## src/rtl/tick_irq_scheduler_if.sv

```systemverilog
// Bus between the CPU port registers and tick_irq_scheduler: configuration strobes,
// acknowledge, and the interrupt request/status returned to the MCU.
interface tick_irq_scheduler_if #(
    parameter int N_SRC = 4,
    parameter int CNT_W = 16
);
    localparam int IW = (N_SRC > 1) ? $clog2(N_SRC) : 1;

    logic             cfg_we;
    logic [IW-1:0]    cfg_idx;
    logic [CNT_W-1:0] cfg_period;
    logic             en_we;
    logic [N_SRC-1:0] en_wdata;
    logic             ack;
    logic             ovr_clr;
    logic             ei_req;
    logic [IW-1:0]    irq_id;
    logic [N_SRC-1:0] pending;
    logic [N_SRC-1:0] overrun;

    modport master (
        output cfg_we, cfg_idx, cfg_period, en_we, en_wdata, ack, ovr_clr,
        input  ei_req, irq_id, pending, overrun
    );

    modport slave (
        input  cfg_we, cfg_idx, cfg_period, en_we, en_wdata, ack, ovr_clr,
        output ei_req, irq_id, pending, overrun
    );
endinterface

```

## src/rtl/tick_irq_scheduler.sv

```systemverilog
// N programmable periodic tick sources feeding a fixed-priority (index 0 highest)
// interrupt presenter with ack handshake and a one-clock request gap between sources.
module tick_irq_scheduler #(
    parameter int N_SRC      = 4,
    parameter int CNT_W      = 16,
    parameter int DEF_PERIOD = 6249,
    parameter int EN_RST     = 1
) (
    input  logic                 clk,
    input  logic                 reset_n,
    tick_irq_scheduler_if.slave  bus
);
    localparam int IW = (N_SRC > 1) ? $clog2(N_SRC) : 1;

    typedef enum logic [1:0] {
        S_IDLE,
        S_PRESENT,
        S_GAP
    } state_t;

    logic [CNT_W-1:0] r_cnt    [N_SRC];
    logic [CNT_W-1:0] r_period [N_SRC];
    logic [N_SRC-1:0] r_en;
    logic [N_SRC-1:0] r_pending;
    logic [N_SRC-1:0] r_overrun;
    logic             r_ei_req;
    logic [IW-1:0]    r_irq_id;
    state_t           r_state;

    logic [N_SRC-1:0] w_tick;
    logic [N_SRC-1:0] w_cfg_hit;
    logic [N_SRC-1:0] w_clr;
    logic [IW-1:0]    w_lowest;
    state_t           w_state_nxt;
    logic             w_ei_req_nxt;
    logic [IW-1:0]    w_irq_id_nxt;

    // A period write takes priority over the terminal-count compare for that source.
    always_comb begin
        w_cfg_hit = '0;
        w_tick    = '0;
        for (int unsigned i = 0; i < N_SRC; i++) begin
            w_cfg_hit[i] = bus.cfg_we && (bus.cfg_idx == IW'(i));
            w_tick[i]    = r_en[i] && (r_cnt[i] == r_period[i]) && !w_cfg_hit[i];
        end
    end

    always_ff @(posedge clk or negedge reset_n) begin
        if (!reset_n) begin
            for (int unsigned i = 0; i < N_SRC; i++) begin
                r_cnt[i]    <= '0;
                r_period[i] <= CNT_W'(DEF_PERIOD);
            end
            r_en <= N_SRC'(EN_RST);
        end else begin
            for (int unsigned i = 0; i < N_SRC; i++) begin
                if (w_cfg_hit[i]) begin
                    r_period[i] <= bus.cfg_period;
                    r_cnt[i]    <= '0;
                end else if (!r_en[i] || w_tick[i]) begin
                    r_cnt[i] <= '0;
                end else begin
                    r_cnt[i] <= r_cnt[i] + CNT_W'(1);
                end
            end
            if (bus.en_we) begin
                r_en <= bus.en_wdata;
            end
        end
    end

    // A tick coinciding with the ack of its own source keeps it pending and is not an overrun.
    assign w_clr = (r_state == S_PRESENT && bus.ack) ? (N_SRC'(1) << r_irq_id) : '0;

    always_ff @(posedge clk or negedge reset_n) begin
        if (!reset_n) begin
            r_pending <= '0;
            r_overrun <= '0;
        end else begin
            r_pending <= (r_pending & ~w_clr) | w_tick;
            r_overrun <= (bus.ovr_clr ? '0 : r_overrun) | (w_tick & r_pending & ~w_clr);
        end
    end

    always_comb begin
        w_lowest = '0;
        for (int unsigned k = 0; k < N_SRC; k++) begin
            if (r_pending[N_SRC-1-k]) begin
                w_lowest = IW'(N_SRC - 1 - k);
            end
        end
    end

    always_comb begin
        w_state_nxt  = r_state;
        w_ei_req_nxt = r_ei_req;
        w_irq_id_nxt = r_irq_id;
        case (r_state)
            S_IDLE: begin
                if (|r_pending) begin
                    w_state_nxt  = S_PRESENT;
                    w_ei_req_nxt = 1'b1;
                    w_irq_id_nxt = w_lowest;
                end
            end
            S_PRESENT: begin
                if (bus.ack) begin
                    w_state_nxt  = S_GAP;
                    w_ei_req_nxt = 1'b0;
                end
            end
            S_GAP: begin
                w_state_nxt = S_IDLE;
            end
            default: begin
                w_state_nxt  = S_IDLE;
                w_ei_req_nxt = 1'b0;
            end
        endcase
    end

    always_ff @(posedge clk or negedge reset_n) begin
        if (!reset_n) begin
            r_state  <= S_IDLE;
            r_ei_req <= 1'b0;
            r_irq_id <= '0;
        end else begin
            r_state  <= w_state_nxt;
            r_ei_req <= w_ei_req_nxt;
            r_irq_id <= w_irq_id_nxt;
        end
    end

    assign bus.ei_req  = r_ei_req;
    assign bus.irq_id  = r_irq_id;
    assign bus.pending = r_pending;
    assign bus.overrun = r_overrun;
endmodule

```

## src/flat_wrapper.sv

```systemverilog
// flat-port wrapper written by rule: the top's interface ports become plain ports
module tick_irq_scheduler_flat 
#(
    parameter int N_SRC      = 4,
    parameter int CNT_W      = 16,
    parameter int DEF_PERIOD = 6249,
    parameter int EN_RST     = 1
)
  (clk, reset_n, bus_cfg_we, bus_cfg_idx, bus_cfg_period, bus_en_we, bus_en_wdata, bus_ack, bus_ovr_clr, bus_ei_req, bus_irq_id, bus_pending, bus_overrun);
  tick_irq_scheduler_if #(.N_SRC(N_SRC), .CNT_W(CNT_W)) bus_i ();
  input  logic clk;
  input  logic reset_n;
  input wire logic [$bits(bus_i.cfg_we)-1:0] bus_cfg_we;
  input wire logic [$bits(bus_i.cfg_idx)-1:0] bus_cfg_idx;
  input wire logic [$bits(bus_i.cfg_period)-1:0] bus_cfg_period;
  input wire logic [$bits(bus_i.en_we)-1:0] bus_en_we;
  input wire logic [$bits(bus_i.en_wdata)-1:0] bus_en_wdata;
  input wire logic [$bits(bus_i.ack)-1:0] bus_ack;
  input wire logic [$bits(bus_i.ovr_clr)-1:0] bus_ovr_clr;
  output wire logic [$bits(bus_i.ei_req)-1:0] bus_ei_req;
  output wire logic [$bits(bus_i.irq_id)-1:0] bus_irq_id;
  output wire logic [$bits(bus_i.pending)-1:0] bus_pending;
  output wire logic [$bits(bus_i.overrun)-1:0] bus_overrun;
  assign bus_i.cfg_we = bus_cfg_we;
  assign bus_i.cfg_idx = bus_cfg_idx;
  assign bus_i.cfg_period = bus_cfg_period;
  assign bus_i.en_we = bus_en_we;
  assign bus_i.en_wdata = bus_en_wdata;
  assign bus_i.ack = bus_ack;
  assign bus_i.ovr_clr = bus_ovr_clr;
  assign bus_ei_req = bus_i.ei_req;
  assign bus_irq_id = bus_i.irq_id;
  assign bus_pending = bus_i.pending;
  assign bus_overrun = bus_i.overrun;
  tick_irq_scheduler #(.N_SRC(N_SRC), .CNT_W(CNT_W), .DEF_PERIOD(DEF_PERIOD), .EN_RST(EN_RST)) u_core (.clk(clk), .reset_n(reset_n), .bus(bus_i));
endmodule
```

## config.mk

```make
export PLATFORM = ihp-sg13g2
export DESIGN_NAME = tick_irq_scheduler_flat
export DESIGN_NICKNAME = d
export VERILOG_FILES = /design/src/rtl/tick_irq_scheduler_if.sv /design/src/rtl/tick_irq_scheduler.sv /design/src/flat_wrapper.sv
export SDC_FILE = /design/constraint.sdc
export NUM_CORES = 1
export LEC_CHECK = 0
export BUFFER_PORTS_ARGS = -buffer_cell sg13g2_buf_2
export CORE_ASPECT_RATIO = 2
export CORE_MARGIN = 24
export CORE_UTILIZATION = 45
export DETAILED_ROUTE_END_ITERATION = 8
export PLACE_DENSITY_LB_ADDON = 0.3
export SYNTH_ARGS = -nofsm -noshare
export SYNTH_HDL_FRONTEND = slang
export SYNTH_SLANG_ARGS = --single-unit
export TNS_END_PERCENT = 100
```

## constraint.sdc

```tcl
create_clock -name clk -period 1.4 [get_ports clk]
set_clock_uncertainty 0.05 [all_clocks]
set_input_delay 0.28 -clock clk [delete_from_list [all_inputs] [get_ports clk]]
set_output_delay 0.28 -clock clk [all_outputs]
set_load 0.05 [all_outputs]
```

# After elaboration in Yosys (flattened, before gate mapping)
# Index checks and enable logic that the tools add are counted.
# totals
ff_bits	145
input_bits	28
output_inout_bits	11
word_cells	88
# classes
n_addsub	4
eq_ne	11
shift	1
muxes	20
n_bitwise	7
n_reduce_logical	31
# ops
cell	count
two-way mux 16 bit	8
adder 16 x 1 -> 16 bit, second input constant	4
== test 16 bit	4
logical AND 1 bit	13
AND 4 bit	3
two-way mux 2 bit	6
logical NOT 1 bit	8
two-way mux 4 bit	2
bitwise OR 4 bit	2
== test 2 bit, second input constant	3
== test 2 x 1 -> 1 bit, second input constant	2
logical NOT 2 bit	2
logical OR 1 bit	4
inverter 4 bit	1
case mux 2 bit (2 select lines)	1
AND reduction 2 bit	2
OR reduction 4 bit	1
<< shifter 1 x 2 -> 4 bit, first input constant	1
case mux 1 bit (3 select lines)	1
AND reduction 3 bit	1
two-way mux 1 bit	2
!= test 2 x 1 -> 1 bit, second input constant	1
!= test 2 bit, second input constant	1
inverter 1 bit	1

# Longest topological paths before layout
# Gate-level depths: netlist of the first run.
# depth
depth_word	7
depth_mapped	7
ltp_nobuf	4

# Worst setup path before layout of the first run
# No wires, ideal clock.
# synth_timing
kind	register to register
startpoint	reg u_core.r_cnt[48] (netlist bit)
endpoint	reg u_core.r_cnt[55] (netlist bit)
setup_ns	0.126
t_arrival_ns	1.009
t_required_ns	1.224
path_slack_ns	0.216
stages_incl_launch_ff	7
n_path_buf	2
cell_sequence	dfrbpq_1 > buf_8 > xor2_1 > nand4_1 > nor4_2 > buf_8 > nor3_1
# synth_via
elab_chain_cells	6
elab_cells_between_ends	7
classes_between	add/sub (1); eq/ne (1); mux (2); reduce/logical (3)
# synth_lines
item	line_no	source
start, declared	tick_irq_scheduler.sv:21	logic [CNT_W-1:0] r_cnt [N_SRC];
start signal, assigned by index	tick_irq_scheduler.sv:63	r_cnt[i] <= r_cnt[i] + CNT_W'(1);
branches (longest 4 deep; another with adder 16 x 1 -> 16 bit)	--	
two-way mux 16 bit (*)	tick_irq_scheduler.sv:60	end else if (!r_en[i] || w_tick[i]) begin
two-way mux 16 bit (*)	tick_irq_scheduler.sv:57	if (w_cfg_hit[i]) begin
# Every way passes the cells marked *.
# A chain may end at the register's enable or synchronous reset.

# Worst setup path in the final report of the first run
# layout_timing
startpoint	reg u_core.r_cnt[48] (netlist bit)
endpoint	reg u_core.r_cnt[53] (netlist bit)
# Same word-level chain as after synthesis.

==> impl_metrics.tcl, run 1 <==
set metrics [dict create \
    p_clk_share_pct 39.4 \
    critical_path_required_ns 1.60 \
    pwr-share-seq_pct 52.2 \
    wire_per_inst_um 30.9 \
    p_total_uw 12400 \
    drv_fanout 1 \
    track_usage_pct 6.83 \
    synthesis.nets 689 \
    post_route_cells_drive_above_1_share_pct 14.0 \
    ys_warn_count 1 \
    number_of_global_route_vias_before_repair 5303 \
    crit_path_cell_chain "xor2_1 > nand4_1 > nor4_2 > buf_1 > buf_1 > nor3_1" \
    insertion_delay_ns 0.37 \
    port_bufs 38 \
    finalMaxSlewViolations 0 \
    summed_negative_setup_slack_over_all_endpoints_ns 0 \
    biggest_area_contributors_in_the_synthesized_netlist "sg13g2_dfrbpq_1, sg13g2_xnor2_1, sg13g2_mux2_1" \
    synth.distinct_cells 28 \
    drt_drc_violations_left 0 \
    antenna_violations_before_repair 0 \
    finalCoreUtilization_pct 53.7 \
    fin_crit_sh_pct 94.1 \
    setup_ws_post_layout_ns 0.0822 \
    clk_root_buffer_cell "sg13g2_buf_8" \
    crit_top_cell "sg13g2_buf_1" \
    power-per-cell-area_mw_per_mm2 825 \
    comb_power_share_pct 8.4 \
    seq_total_area_yosys_pct 54.7 \
    die_y_um 288 \
    postRouteWirelength_mm 24.4 \
    worst-slew-pin-transition_ns 0.312 \
    fillerInstances 1482 \
    critical_path_arrival_ns 1.51 \
    gp_congestion 0.502 \
    average_vias_per_placed_instance 6.74 \
    synthesis_stage_register_bit_count 145 \
    worst_slew_margin_rel_pct 87.6 \
    tritoncts "built" \
    p_int_uw 10100 \
    syn-instance-count 661 \
    netlist.top_cell.by_area "sg13g2_dfrbpq_1" \
    timing.critical_path.fanout_max 8 \
    detailedRoute.firstIterationViolations 367 \
    path_class "flip-flop to flip-flop" \
    n_antenna_cell 0 \
    fmax_mhz 759 \
    cts.path.max_buffers 3 \
    synth-main-ff-cell "sg13g2_dfrbpq_1" \
    grt_max_degree 17 \
    report.final.setup_viol 0 \
    rsz0062_at_grt "false" \
    syn-mean-instance-area_um2 19.7 \
    global_route.overflow_total 0 \
    total_net_switching_power_uw 2360 \
    h-tree-depth 5 \
    floorplan.core_area_mm2 0.0281 \
    vias 5335 \
    ios 39 \
    slowest_delay_ns 0.24 \
    synth_area_mm2 0.0130 \
    clk_pin_slew_ns 0.02 \
    clkSinkCount 145 \
    vdd_drop_max_v 0.0159 \
    drt_pre_antenna_iters 4 \
    cp-end-kind "flip-flop" \
    nNetsFinal 807 \
    synth_largest_type_area_fraction_pct 54.7 \
    area_growth_pct 16.2 \
    final_area_mm2 0.0151 \
    die-area_mm2 0.0485 \
    r2r_setup_slack_ns 0.08 \
    max-cap-violations 0 \
    taps 0 \
    holdCritPathClass "input pin to flip-flop" \
    status "finished with violations" \
    place.detailed.hpwl_mm 18.7 \
    place_ws_ns 0.0462 \
    ant_nets 0 \
    chipWidth_um 168 \
    static-leakage-power_uw 0.920 \
    grt_pass1_wl_mm 37.5 \
    numCtsBuffers 49 \
    rows 62 \
    sw_frac_of_total_pct 18.9 \
    start_util_pct 46.2 \
    placement.cell_area_mm2 0.0135 \
    finalCriticalPeriod_ns 1.32 \
    hold_vio_cnt_final 0 \
    failed_checks "max-fanout violations" \
    highest_delay_cell_along_the_critical_path "sg13g2_dfrbpq_1" \
    worstSetupStartpointType "flip-flop" \
]
[timing repair]
action | 4_1_cts | 5_1_grt
setup buffers | 0 | 3
hold buffers | 1 | 0
resized for setup | 0 | 0
hold endpoints to repair | 1 | 0
setup endpoints to repair | 0 | 17
[cells in the final DEF, fill, tap and decap left out]
master / Yosys / layout
sg13g2_or3_1: 6 / 6
sg13g2_and3_1: 1 / 1
sg13g2_nor4_1: 17 / 17
sg13g2_xor2_1: 42 / 42
sg13g2_a221oi_1: 5 / 5
sg13g2_nor3_1: 75 / 75
sg13g2_nand3b_1: 3 / 3
sg13g2_and2_1: 5 / 5
sg13g2_buf_16: 0 / 16
sg13g2_mux2_1: 43 / 43
sg13g2_a21oi_1: 1 / 1
sg13g2_nor4_2: 3 / 3
sg13g2_inv_1: 20 / 35
sg13g2_nand2_1: 44 / 44
sg13g2_nor2_1: 15 / 15
sg13g2_a22oi_1: 1 / 1
sg13g2_nand4_1: 30 / 30
sg13g2_dfrbpq_1: 145 / 145
sg13g2_dlygate4sd3_1: 0 / 1
sg13g2_and4_1: 4 / 4
sg13g2_buf_1: 31 / 57
sg13g2_nor2b_1: 6 / 6
sg13g2_buf_8: 9 / 40
sg13g2_nand3_1: 18 / 18
sg13g2_o21ai_1: 33 / 33
sg13g2_xnor2_1: 77 / 77
sg13g2_a21o_1: 12 / 12
sg13g2_buf_2: 6 / 52
sg13g2_or2_1: 5 / 5
[sequential cells by signal, summed over array words and instances, names as in the netlist]
| name | cells |
|---|---|
| u_core.bus.ei_req | 1 |
| u_core.r_period | 64 |
| u_core.bus.pending | 4 |
| u_core.r_cnt | 64 |
| u_core.r_state | 2 |
| u_core.r_en | 4 |
| u_core.bus.overrun | 4 |
| u_core.bus.irq_id | 2 |
[through the flow]
stage	cells	hold WS, ns
5_1_grt	792	0.0323
2_1_floorplan	661	0.223
4_1_cts	789	0.0311
6_report	792	0.0541
3_3_place_gp	724	0.235
3_5_place_dp	724	0.239
[power groups by stage]
stage	sequential, uW	clock, uW	combinational, uW
final	6490	4910	1050
after global placement	6520	0	1020
after CTS	6500	4930	1050
after global routing	6530	5130	1140
after detailed placement	6540	0	1040
after floorplan	6530	0	632
[area by class of cell]
type | instances | area (um^2) | share of cell area [%]
clock buffer | 49 | 1500 | 9.96
clock inverter | 15 | 81.6 | 0.541
inverter | 20 | 109 | 0.721
multi-input combinational | 446 | 5230 | 34.7
sequential | 145 | 7100 | 47.1
timing repair buffer | 117 | 1070 | 7.07
[per-layer routing]
layer,track usage (%),wire [um],vias to the layer above
Metal1,-,-,2665
Metal2,20.1,14900,2501
Metal3,8.45,8640,169
Metal4,0,897,0
Metal5,0,0,-
[synthesized netlist by cell type (3+ instances only)]
| cell | n |
|---|---|
| sg13g2_buf_2 | 6 |
| sg13g2_or3_1 | 6 |
| sg13g2_buf_8 | 9 |
| sg13g2_nor2_1 | 15 |
| sg13g2_xnor2_1 | 77 |
| sg13g2_xor2_1 | 42 |
| sg13g2_nor4_1 | 17 |
| sg13g2_mux2_1 | 43 |
| sg13g2_and2_1 | 5 |
| sg13g2_nor4_2 | 3 |
| sg13g2_a21o_1 | 12 |
| sg13g2_nor2b_1 | 6 |
| sg13g2_o21ai_1 | 33 |
| sg13g2_nand3_1 | 18 |
| sg13g2_buf_1 | 31 |
| sg13g2_dfrbpq_1 | 145 |
| sg13g2_and4_1 | 4 |
| sg13g2_a221oi_1 | 5 |
| sg13g2_or2_1 | 5 |
| sg13g2_nor3_1 | 75 |
| sg13g2_nand4_1 | 30 |
| sg13g2_nand3b_1 | 3 |
| sg13g2_nand2_1 | 44 |
| sg13g2_inv_1 | 20 |
| sg13g2_buf_4 | 4 |
[kinds of logic (layout without fill, tap and decap cells)]
group                  count (synthesis)  in the layout  share of synthesized area, %
AND/OR/NAND/NOR                      232            232                          16.8
flip-flops                           145            145                          54.7
XOR/XNOR                             119            119                          13.3
buffers and inverters                 70            201                          5.07
AO/OA/AOI/OAI                         52             52                          4.19
multiplexers                          43             43                          6.00
[final timing paths]
path	cells after the start	startpoint	endpoint
worst max-delay path	6	u_core.r_cnt[48]	u_core.r_cnt[53]
worst min-delay path	2	bus_en_wdata[1]	u_core.r_en[1]
worst max register to register	6	u_core.r_cnt[48]	u_core.r_cnt[53]
worst min register to register	2	u_core.r_period[11]	u_core.r_period[11]
max in group asynchronous	4	reset_n	u_core.r_period[32]
min in group asynchronous	1	reset_n	u_core.r_cnt[60]
[worst max-delay path: cells and delay by family (launching register included)]
family | cells | cell delay, ns
simple gates | 3 | 0.44
xor+xnor | 1 | 0.15
flops | 1 | 0.24
buf+inv | 2 | 0.32
Power figures use the tool's default switching activity.
==> run 2: changes to the inputs <==
RECOVER_POWER = 50   (was default)
==> run 2 against run 1 <==
The run still ends with max-fanout violations unresolved. Core utilization is 0.34 points lower. Non-clock buffer count stayed put. Global-route usage stayed put. Combinational power hardly changed. Routed wire length is 0.27% lower. Critical endpoint unchanged. Largest cell class unchanged. Largest power group unchanged.
==> impl_metrics.tcl, run 2 (same netlist as run 1, synthesis figures left out) <==
set metrics [dict create \
    status "finished with violations" \
    failed_checks "max-fanout violations" \
    p_clk_share_pct 39.5 \
    total_net_switching_power_uw 2350 \
    insertion_delay_ns 0.37 \
    rows 62 \
    drt_pre_antenna_iters 5 \
    path_class "flip-flop to flip-flop" \
    vias 5342 \
    die_y_um 288 \
    sw_frac_of_total_pct 18.9 \
    clk_pin_slew_ns 0.02 \
    crit_path_cell_chain "xor2_1 > nand4_1 > nor4_2 > buf_1 > buf_1 > nor3_1" \
    drt_drc_violations_left 0 \
    post_route_cells_drive_above_1_share_pct 12.4 \
    wire_per_inst_um 30.8 \
    hold_vio_cnt_final 0 \
    timing.critical_path.fanout_max 8 \
    area_growth_pct 15.4 \
    vdd_drop_max_v 0.00808 \
    average_vias_per_placed_instance 6.74 \
    postRouteWirelength_mm 24.4 \
    place.detailed.hpwl_mm 18.7 \
    placement.cell_area_mm2 0.0135 \
    finalCriticalPeriod_ns 1.33 \
    fin_crit_sh_pct 94.7 \
    start_util_pct 46.2 \
    port_bufs 38 \
    nNetsFinal 807 \
    critical_path_required_ns 1.60 \
    numCtsBuffers 49 \
    slowest_delay_ns 0.24 \
    drv_fanout 1 \
    post_cts_resize_count 0 \
    number_of_global_route_vias_before_repair 5303 \
    chipWidth_um 168 \
    p_int_uw 10100 \
    holdCritPathClass "input pin to flip-flop" \
    clk_root_buffer_cell "sg13g2_buf_8" \
    worst_slew_margin_rel_pct 88.0 \
    layout_commonest_cell "sg13g2_dfrbpq_1" \
    h-tree-depth 5 \
    static-leakage-power_uw 0.921 \
    fillerInstances 1496 \
    detailedRoute.firstIterationViolations 402 \
    place_ws_ns 0.0462 \
    max-cap-violations 0 \
    final_area_mm2 0.0150 \
    comb_power_share_pct 8.3 \
    cts.path.max_buffers 3 \
    power-per-cell-area_mw_per_mm2 829 \
    rsz0062_at_grt "false" \
    clkSinkCount 145 \
    finalCoreUtilization_pct 53.3 \
    cp-end-kind "flip-flop" \
    final_cell_count_no_fill 792 \
    highest_delay_cell_along_the_critical_path "sg13g2_dfrbpq_1" \
    worst-slew-pin-transition_ns 0.300 \
    ios 39 \
    ant_nets 0 \
    floorplan.core_area_mm2 0.0281 \
    grt_max_degree 17 \
    critical_path_arrival_ns 1.52 \
    pwr-share-seq_pct 52.2 \
    die-area_mm2 0.0485 \
    summed_negative_setup_slack_over_all_endpoints_ns 0 \
    gp_congestion 0.502 \
    tritoncts "built" \
    taps 0 \
    grt_pass1_wl_mm 37.5 \
    n_antenna_cell 0 \
    layout.cells.most_common_list "sg13g2_dfrbpq_1, sg13g2_xnor2_1, sg13g2_nor3_1, sg13g2_buf_1" \
    global_route.overflow_total 0 \
    setup_ws_post_layout_ns 0.0738 \
    track_usage_pct 6.83 \
    crit_top_cell "sg13g2_buf_1" \
    report.final.setup_viol 0 \
    finalMaxSlewViolations 0 \
    worstSetupStartpointType "flip-flop" \
    place.detailed.instances 724 \
    fmax_mhz 754 \
    largest_registers "u_core.r_cnt x64, u_core.r_period x64" \
    antenna_violations_before_repair 0 \
]
==> run 2: cell types whose count changed in the layout (fill, tap and decap cells not counted) <==
cell	change
sg13g2_buf_2	-8
sg13g2_buf_1	+13
sg13g2_buf_8	-5
==> run 2: area by class of cell <==
type / instances / area (um^2) / area share, %
multi-input combinational: 446 / 5230 / 34.9
inverter: 20 / 109 / 0.726
clock buffer: 49 / 1500 / 10.0
timing repair buffer: 117 / 971 / 6.47
clock inverter: 15 / 81.6 / 0.544
sequential: 145 / 7100 / 47.4
==> run 2: per-stage QoR <==
| step | power [uW] | hold WS, ns |
|---|---|---|
| after floorplan | 7160 | 0.223 |
| after global placement | 7550 | 0.235 |
| after detailed placement | 7580 | 0.239 |
| after CTS | 12500 | 0.0311 |
| after global routing | 12800 | 0.0323 |
| final | 12400 | 0.0544 |
==> run 2: timing repair <==
action | CTS | global route
endpoints found under the setup margin | 0 | 17
hold endpoints to repair | 1 | 0
hold buffers | 1 | 0
setup buffers | 0 | 3
==> run 2: final timing paths <==
kind / start / to / slack [ns] / depth (start not counted)
setup reg to reg: u_core.r_cnt[48] / u_core.r_cnt[53] / 0.07 / 6
hold / removal: bus_en_wdata[1] / u_core.r_en[1] / 0.05 / 2
max in group asynchronous: reset_n / u_core.r_period[45] / 0.32 / 4
setup / recovery: u_core.r_cnt[48] / u_core.r_cnt[53] / 0.07 / 6
min in group asynchronous: reset_n / u_core.r_cnt[60] / 0.18 / 1
hold reg to reg: u_core.r_period[11] / u_core.r_period[11] / 0.24 / 2
==> run 2: power by group through the flow <==
stage                     logic (uW)  registers [uW]  clock network [uW]
after floorplan                  632            6530                   0
after global placement          1020            6520                   0
after detailed placement        1040            6540                   0
after CTS                       1050            6500                4930
after global routing            1130            6530                5130
final                           1030            6490                4910
==> run 2: worst max-delay path, delay by kind of cell, from the launching register on <==
kind          cells  cell delay [ns]
xor+xnor          1             0.15
buf+inv           2             0.32
flops             1             0.24
simple gates      3             0.45
==> run 2: routing by layer <==
layer	GRT usage [%]	wire, um	up-vias
Metal1	-	-	2667
Metal2	20.1	14700	2501
Metal3	8.45	8630	174
Metal4	0	1040	0
Metal5	0	0	-
==> run 3: changes to the inputs <==
ABC_AREA = 1   (was default)
CORE_MARGIN = 20   (was 24)
SKIP_CTS_REPAIR_TIMING = 1   (was default)
==> run 3 against run 2 <==
The flow finishes with violations (max-fanout violations, negative setup slack). Worst setup slack worse by 0.12 ns. Global-route usage up 1.1 points. First-iteration DRC count down 29%. Count of clock-buffer cells in the layout unchanged. Register-to-register slack worse by 0.12 ns. Core utilization up 4.4 points. Flip-flop and latch count unchanged. Synthesized cell count up 11%. Sequential share of layout area down 0.46 points. Fmax down 8.6%.
==> impl_metrics.tcl, run 3 <==
set metrics [dict create \
    status "finished with violations" \
    failed_checks "max-fanout violations, negative setup slack" \
    finalMaxSlewViolations 0 \
    floorplan.core_area_mm2 0.0263 \
    wire_per_inst_um 25.8 \
    fmax_mhz 689 \
    die_y_um 273 \
    sw_frac_of_total_pct 19.3 \
    holdCritPathClass "input pin to flip-flop" \
    antenna_violations_before_repair 0 \
    ant_nets 0 \
    r2r-end "u_core.r_cnt[47]" \
    routed_wire_length_on_metal4_mm 1.94 \
    synthesis_stage_register_bit_count 145 \
    max-cap-violations 0 \
    largest_registers "u_core.r_cnt x64, u_core.r_period x64" \
    worst-slew-pin-transition_ns 0.254 \
    start_util_pct 46.2 \
    vias 5719 \
    netlist.top_cell.by_area "sg13g2_dfrbpq_1" \
    rows 60 \
    insertion_delay_ns 0.37 \
    biggest_area_contributors_in_the_synthesized_netlist "sg13g2_dfrbpq_1, sg13g2_nor2_1, sg13g2_nand2_1" \
    power-per-cell-area_mw_per_mm2 815 \
    seq_total_area_yosys_pct 58.3 \
    clk_root_buffer_cell "sg13g2_buf_8" \
    hold_depth 3 \
    worst_r2r_path_depth 9 \
    fin_crit_sh_pct 104 \
    worstSetupStartpointType "flip-flop" \
    vdd_drop_max_v 0.0137 \
    final_cell_count_no_fill 948 \
    layout.cells.most_common_list "sg13g2_dfrbpq_1, sg13g2_buf_1, sg13g2_nor2_1, sg13g2_inv_1, sg13g2_nand2_1" \
    n_antenna_cell 0 \
    layout_commonest_cell "sg13g2_dfrbpq_1" \
    cts.path.max_buffers 3 \
    total_net_switching_power_uw 2390 \
    place_ws_ns -0.0384 \
    path_class "flip-flop to flip-flop" \
    critical_path_arrival_ns 1.65 \
    comb_power_share_pct 9.0 \
    numCtsBuffers 49 \
    port_bufs 38 \
    pwr-share-seq_pct 51.5 \
    place.detailed.instances 864 \
    drt-metal2-wl_mm 14.3 \
    clk_pin_slew_ns 0.02 \
    global_route.overflow_total 0 \
    post_route_cells_drive_above_1_share_pct 18.5 \
    route.metal3.wl_mm 8.22 \
    area_growth_pct 24.8 \
    synth_largest_type_area_fraction_pct 58.3 \
    drv_fanout 1 \
    clkSinkCount 145 \
    gp_congestion 0.490 \
    fillerInstances 1397 \
    p_int_uw 9990 \
    number_of_global_route_vias_before_repair 5513 \
    hold-path-endpoint "u_core.r_en[3]" \
    syn-instance-count 735 \
    grt_pass1_wl_mm 37.4 \
    detailedRoute.firstIterationViolations 285 \
    worst_hold_margin_ns 0.0260 \
    ios 39 \
    timing.hold.worst.start "bus_en_wdata[3]" \
    syn-mean-instance-area_um2 16.6 \
    taps 0 \
    report.final.setup_viol 5 \
    ys_warn_count 1 \
    h-tree-depth 5 \
    finalCriticalPeriod_ns 1.45 \
    worst_slew_margin_rel_pct 89.9 \
    die-area_mm2 0.0426 \
    track_usage_pct 7.90 \
    synth.distinct_cells 27 \
    synth-main-ff-cell "sg13g2_dfrbpq_1" \
    rsz0062_at_grt "true" \
    timing.critical_path.fanout_max 4 \
    cp-end-kind "flip-flop" \
    hold_vio_cnt_final 0 \
    drt_pre_antenna_iters 4 \
    place.detailed.hpwl_mm 18.8 \
    synth_area_mm2 0.0122 \
    average_vias_per_placed_instance 6.03 \
    p_clk_share_pct 39.6 \
    setup_ws_post_layout_ns -0.0509 \
    synth.cells.most_frequent "sg13g2_dfrbpq_1, sg13g2_nor2_1, sg13g2_inv_1" \
    synthesis.nets 763 \
    r2r_setup_slack_ns -0.05 \
    static-leakage-power_uw 0.794 \
    nNetsFinal 963 \
    postRouteWirelength_mm 24.5 \
    drt_drc_violations_left 0 \
    critical_path_required_ns 1.60 \
    chipWidth_um 156 \
    tritoncts "built" \
    reg2reg_from "u_core.r_cnt[33]" \
    grt_max_degree 17 \
    post-synth-top-count-cell "sg13g2_dfrbpq_1" \
]
-- run 3: cell types whose count changed in the layout (fill, tap and decap cells not counted), sizes merged, moves of 22 or more --
| cell | before | now |
|---|---|---|
| nor2 | 15 | 119 |
| xnor2 | 77 | 24 |
| a21oi | 1 | 35 |
| mux2 | 43 | 1 |
| xor2 | 42 | 20 |
| inv | 35 | 115 |
| buf | 165 | 214 |
| nand2 | 44 | 82 |
-- run 3: how the worst max path moves through the flow --
stage | startpoint | to | slack [ns] | cells after the start
2_1_floorplan | u_core.r_cnt[32] | u_core.r_cnt[47] | 0.02 | 9
3_3_place_gp | bus_cfg_we | u_core.r_cnt[34] | 0.004 | 12
3_5_place_dp | bus_cfg_we | u_core.r_cnt[33] | -0.04 | 12
4_1_cts | u_core.r_cnt[32] | u_core.r_cnt[47] | -0.05 | 9
5_1_grt | u_core.r_cnt[33] | u_core.r_cnt[47] | -0.15 | 9
6_report | u_core.r_cnt[33] | u_core.r_cnt[47] | -0.05 | 9
-- run 3: cell families (layout without fill, tap and decap cells) --
kind of cell	after synthesis	after routing	synth area share [%]
buf+inv	117	330	5.53
mux	1	1	0.149
xor+xnor	44	44	5.24
compound gates	98	98	7.55
flops	145	145	58.3
simple gates	330	330	23.2
-- run 3: routing by layer --
layer | global-route usage (%) | part of all wire, % | up-vias
Metal5 | 0 | 0 | -
Metal4 | 0.888 | 7.9 | 0
Metal3 | 9.55 | 34 | 244
Metal2 | 22.8 | 58 | 2543
Metal1 | - | - | 2932
-- run 3: critical path, stage by stage, from the launching register on --
cell and delay (ns):
sg13g2_dfrbpq_2 0.19, sg13g2_nand2_2 0.07, sg13g2_nor3_2 0.11, sg13g2_nand4_1 0.16, sg13g2_nor3_2 0.15, sg13g2_nand4_1 0.18
sg13g2_nor3_2 0.21, sg13g2_nand2_2 0.10, sg13g2_nand2b_2 0.03, sg13g2_nor2b_2 0.09
-- run 3: metrics by stage --
step | util [%] | TNS [ns] | cell area, um^2 | total power, uW
6_report | 57.7 | -0.105 | 15200 | 12400
5_1_grt | 57.7 | -1.38 | 15200 | 12800
4_1_cts | 56.5 | -0.298 | 14900 | 12400
3_5_place_dp | 50.5 | -0.348 | 13300 | 7500
3_3_place_gp | 50.5 | 0 | 13300 | 7450
2_1_floorplan | - | 0 | 12200 | 7020
-- run 3: final cells by class --
type | instances | area (um^2) | area share, %
clock buffers | 49 | 1500 | 9.90
flip-flops and latches | 145 | 7130 | 46.9
clock inverters | 15 | 81.6 | 0.537
multi-input cells | 473 | 4560 | 30.0
inverters | 100 | 559 | 3.68
repair buffers | 166 | 1370 | 9.00
-- run 3: power groups by stage --
stage	logic (uW)	registers [uW]	clock network, uW
final	1110	6370	4900
after global routing	1230	6410	5140
after CTS	1100	6370	4930
after detailed placement	1090	6410	0
after global placement	1050	6400	0
after floorplan	537	6480	0
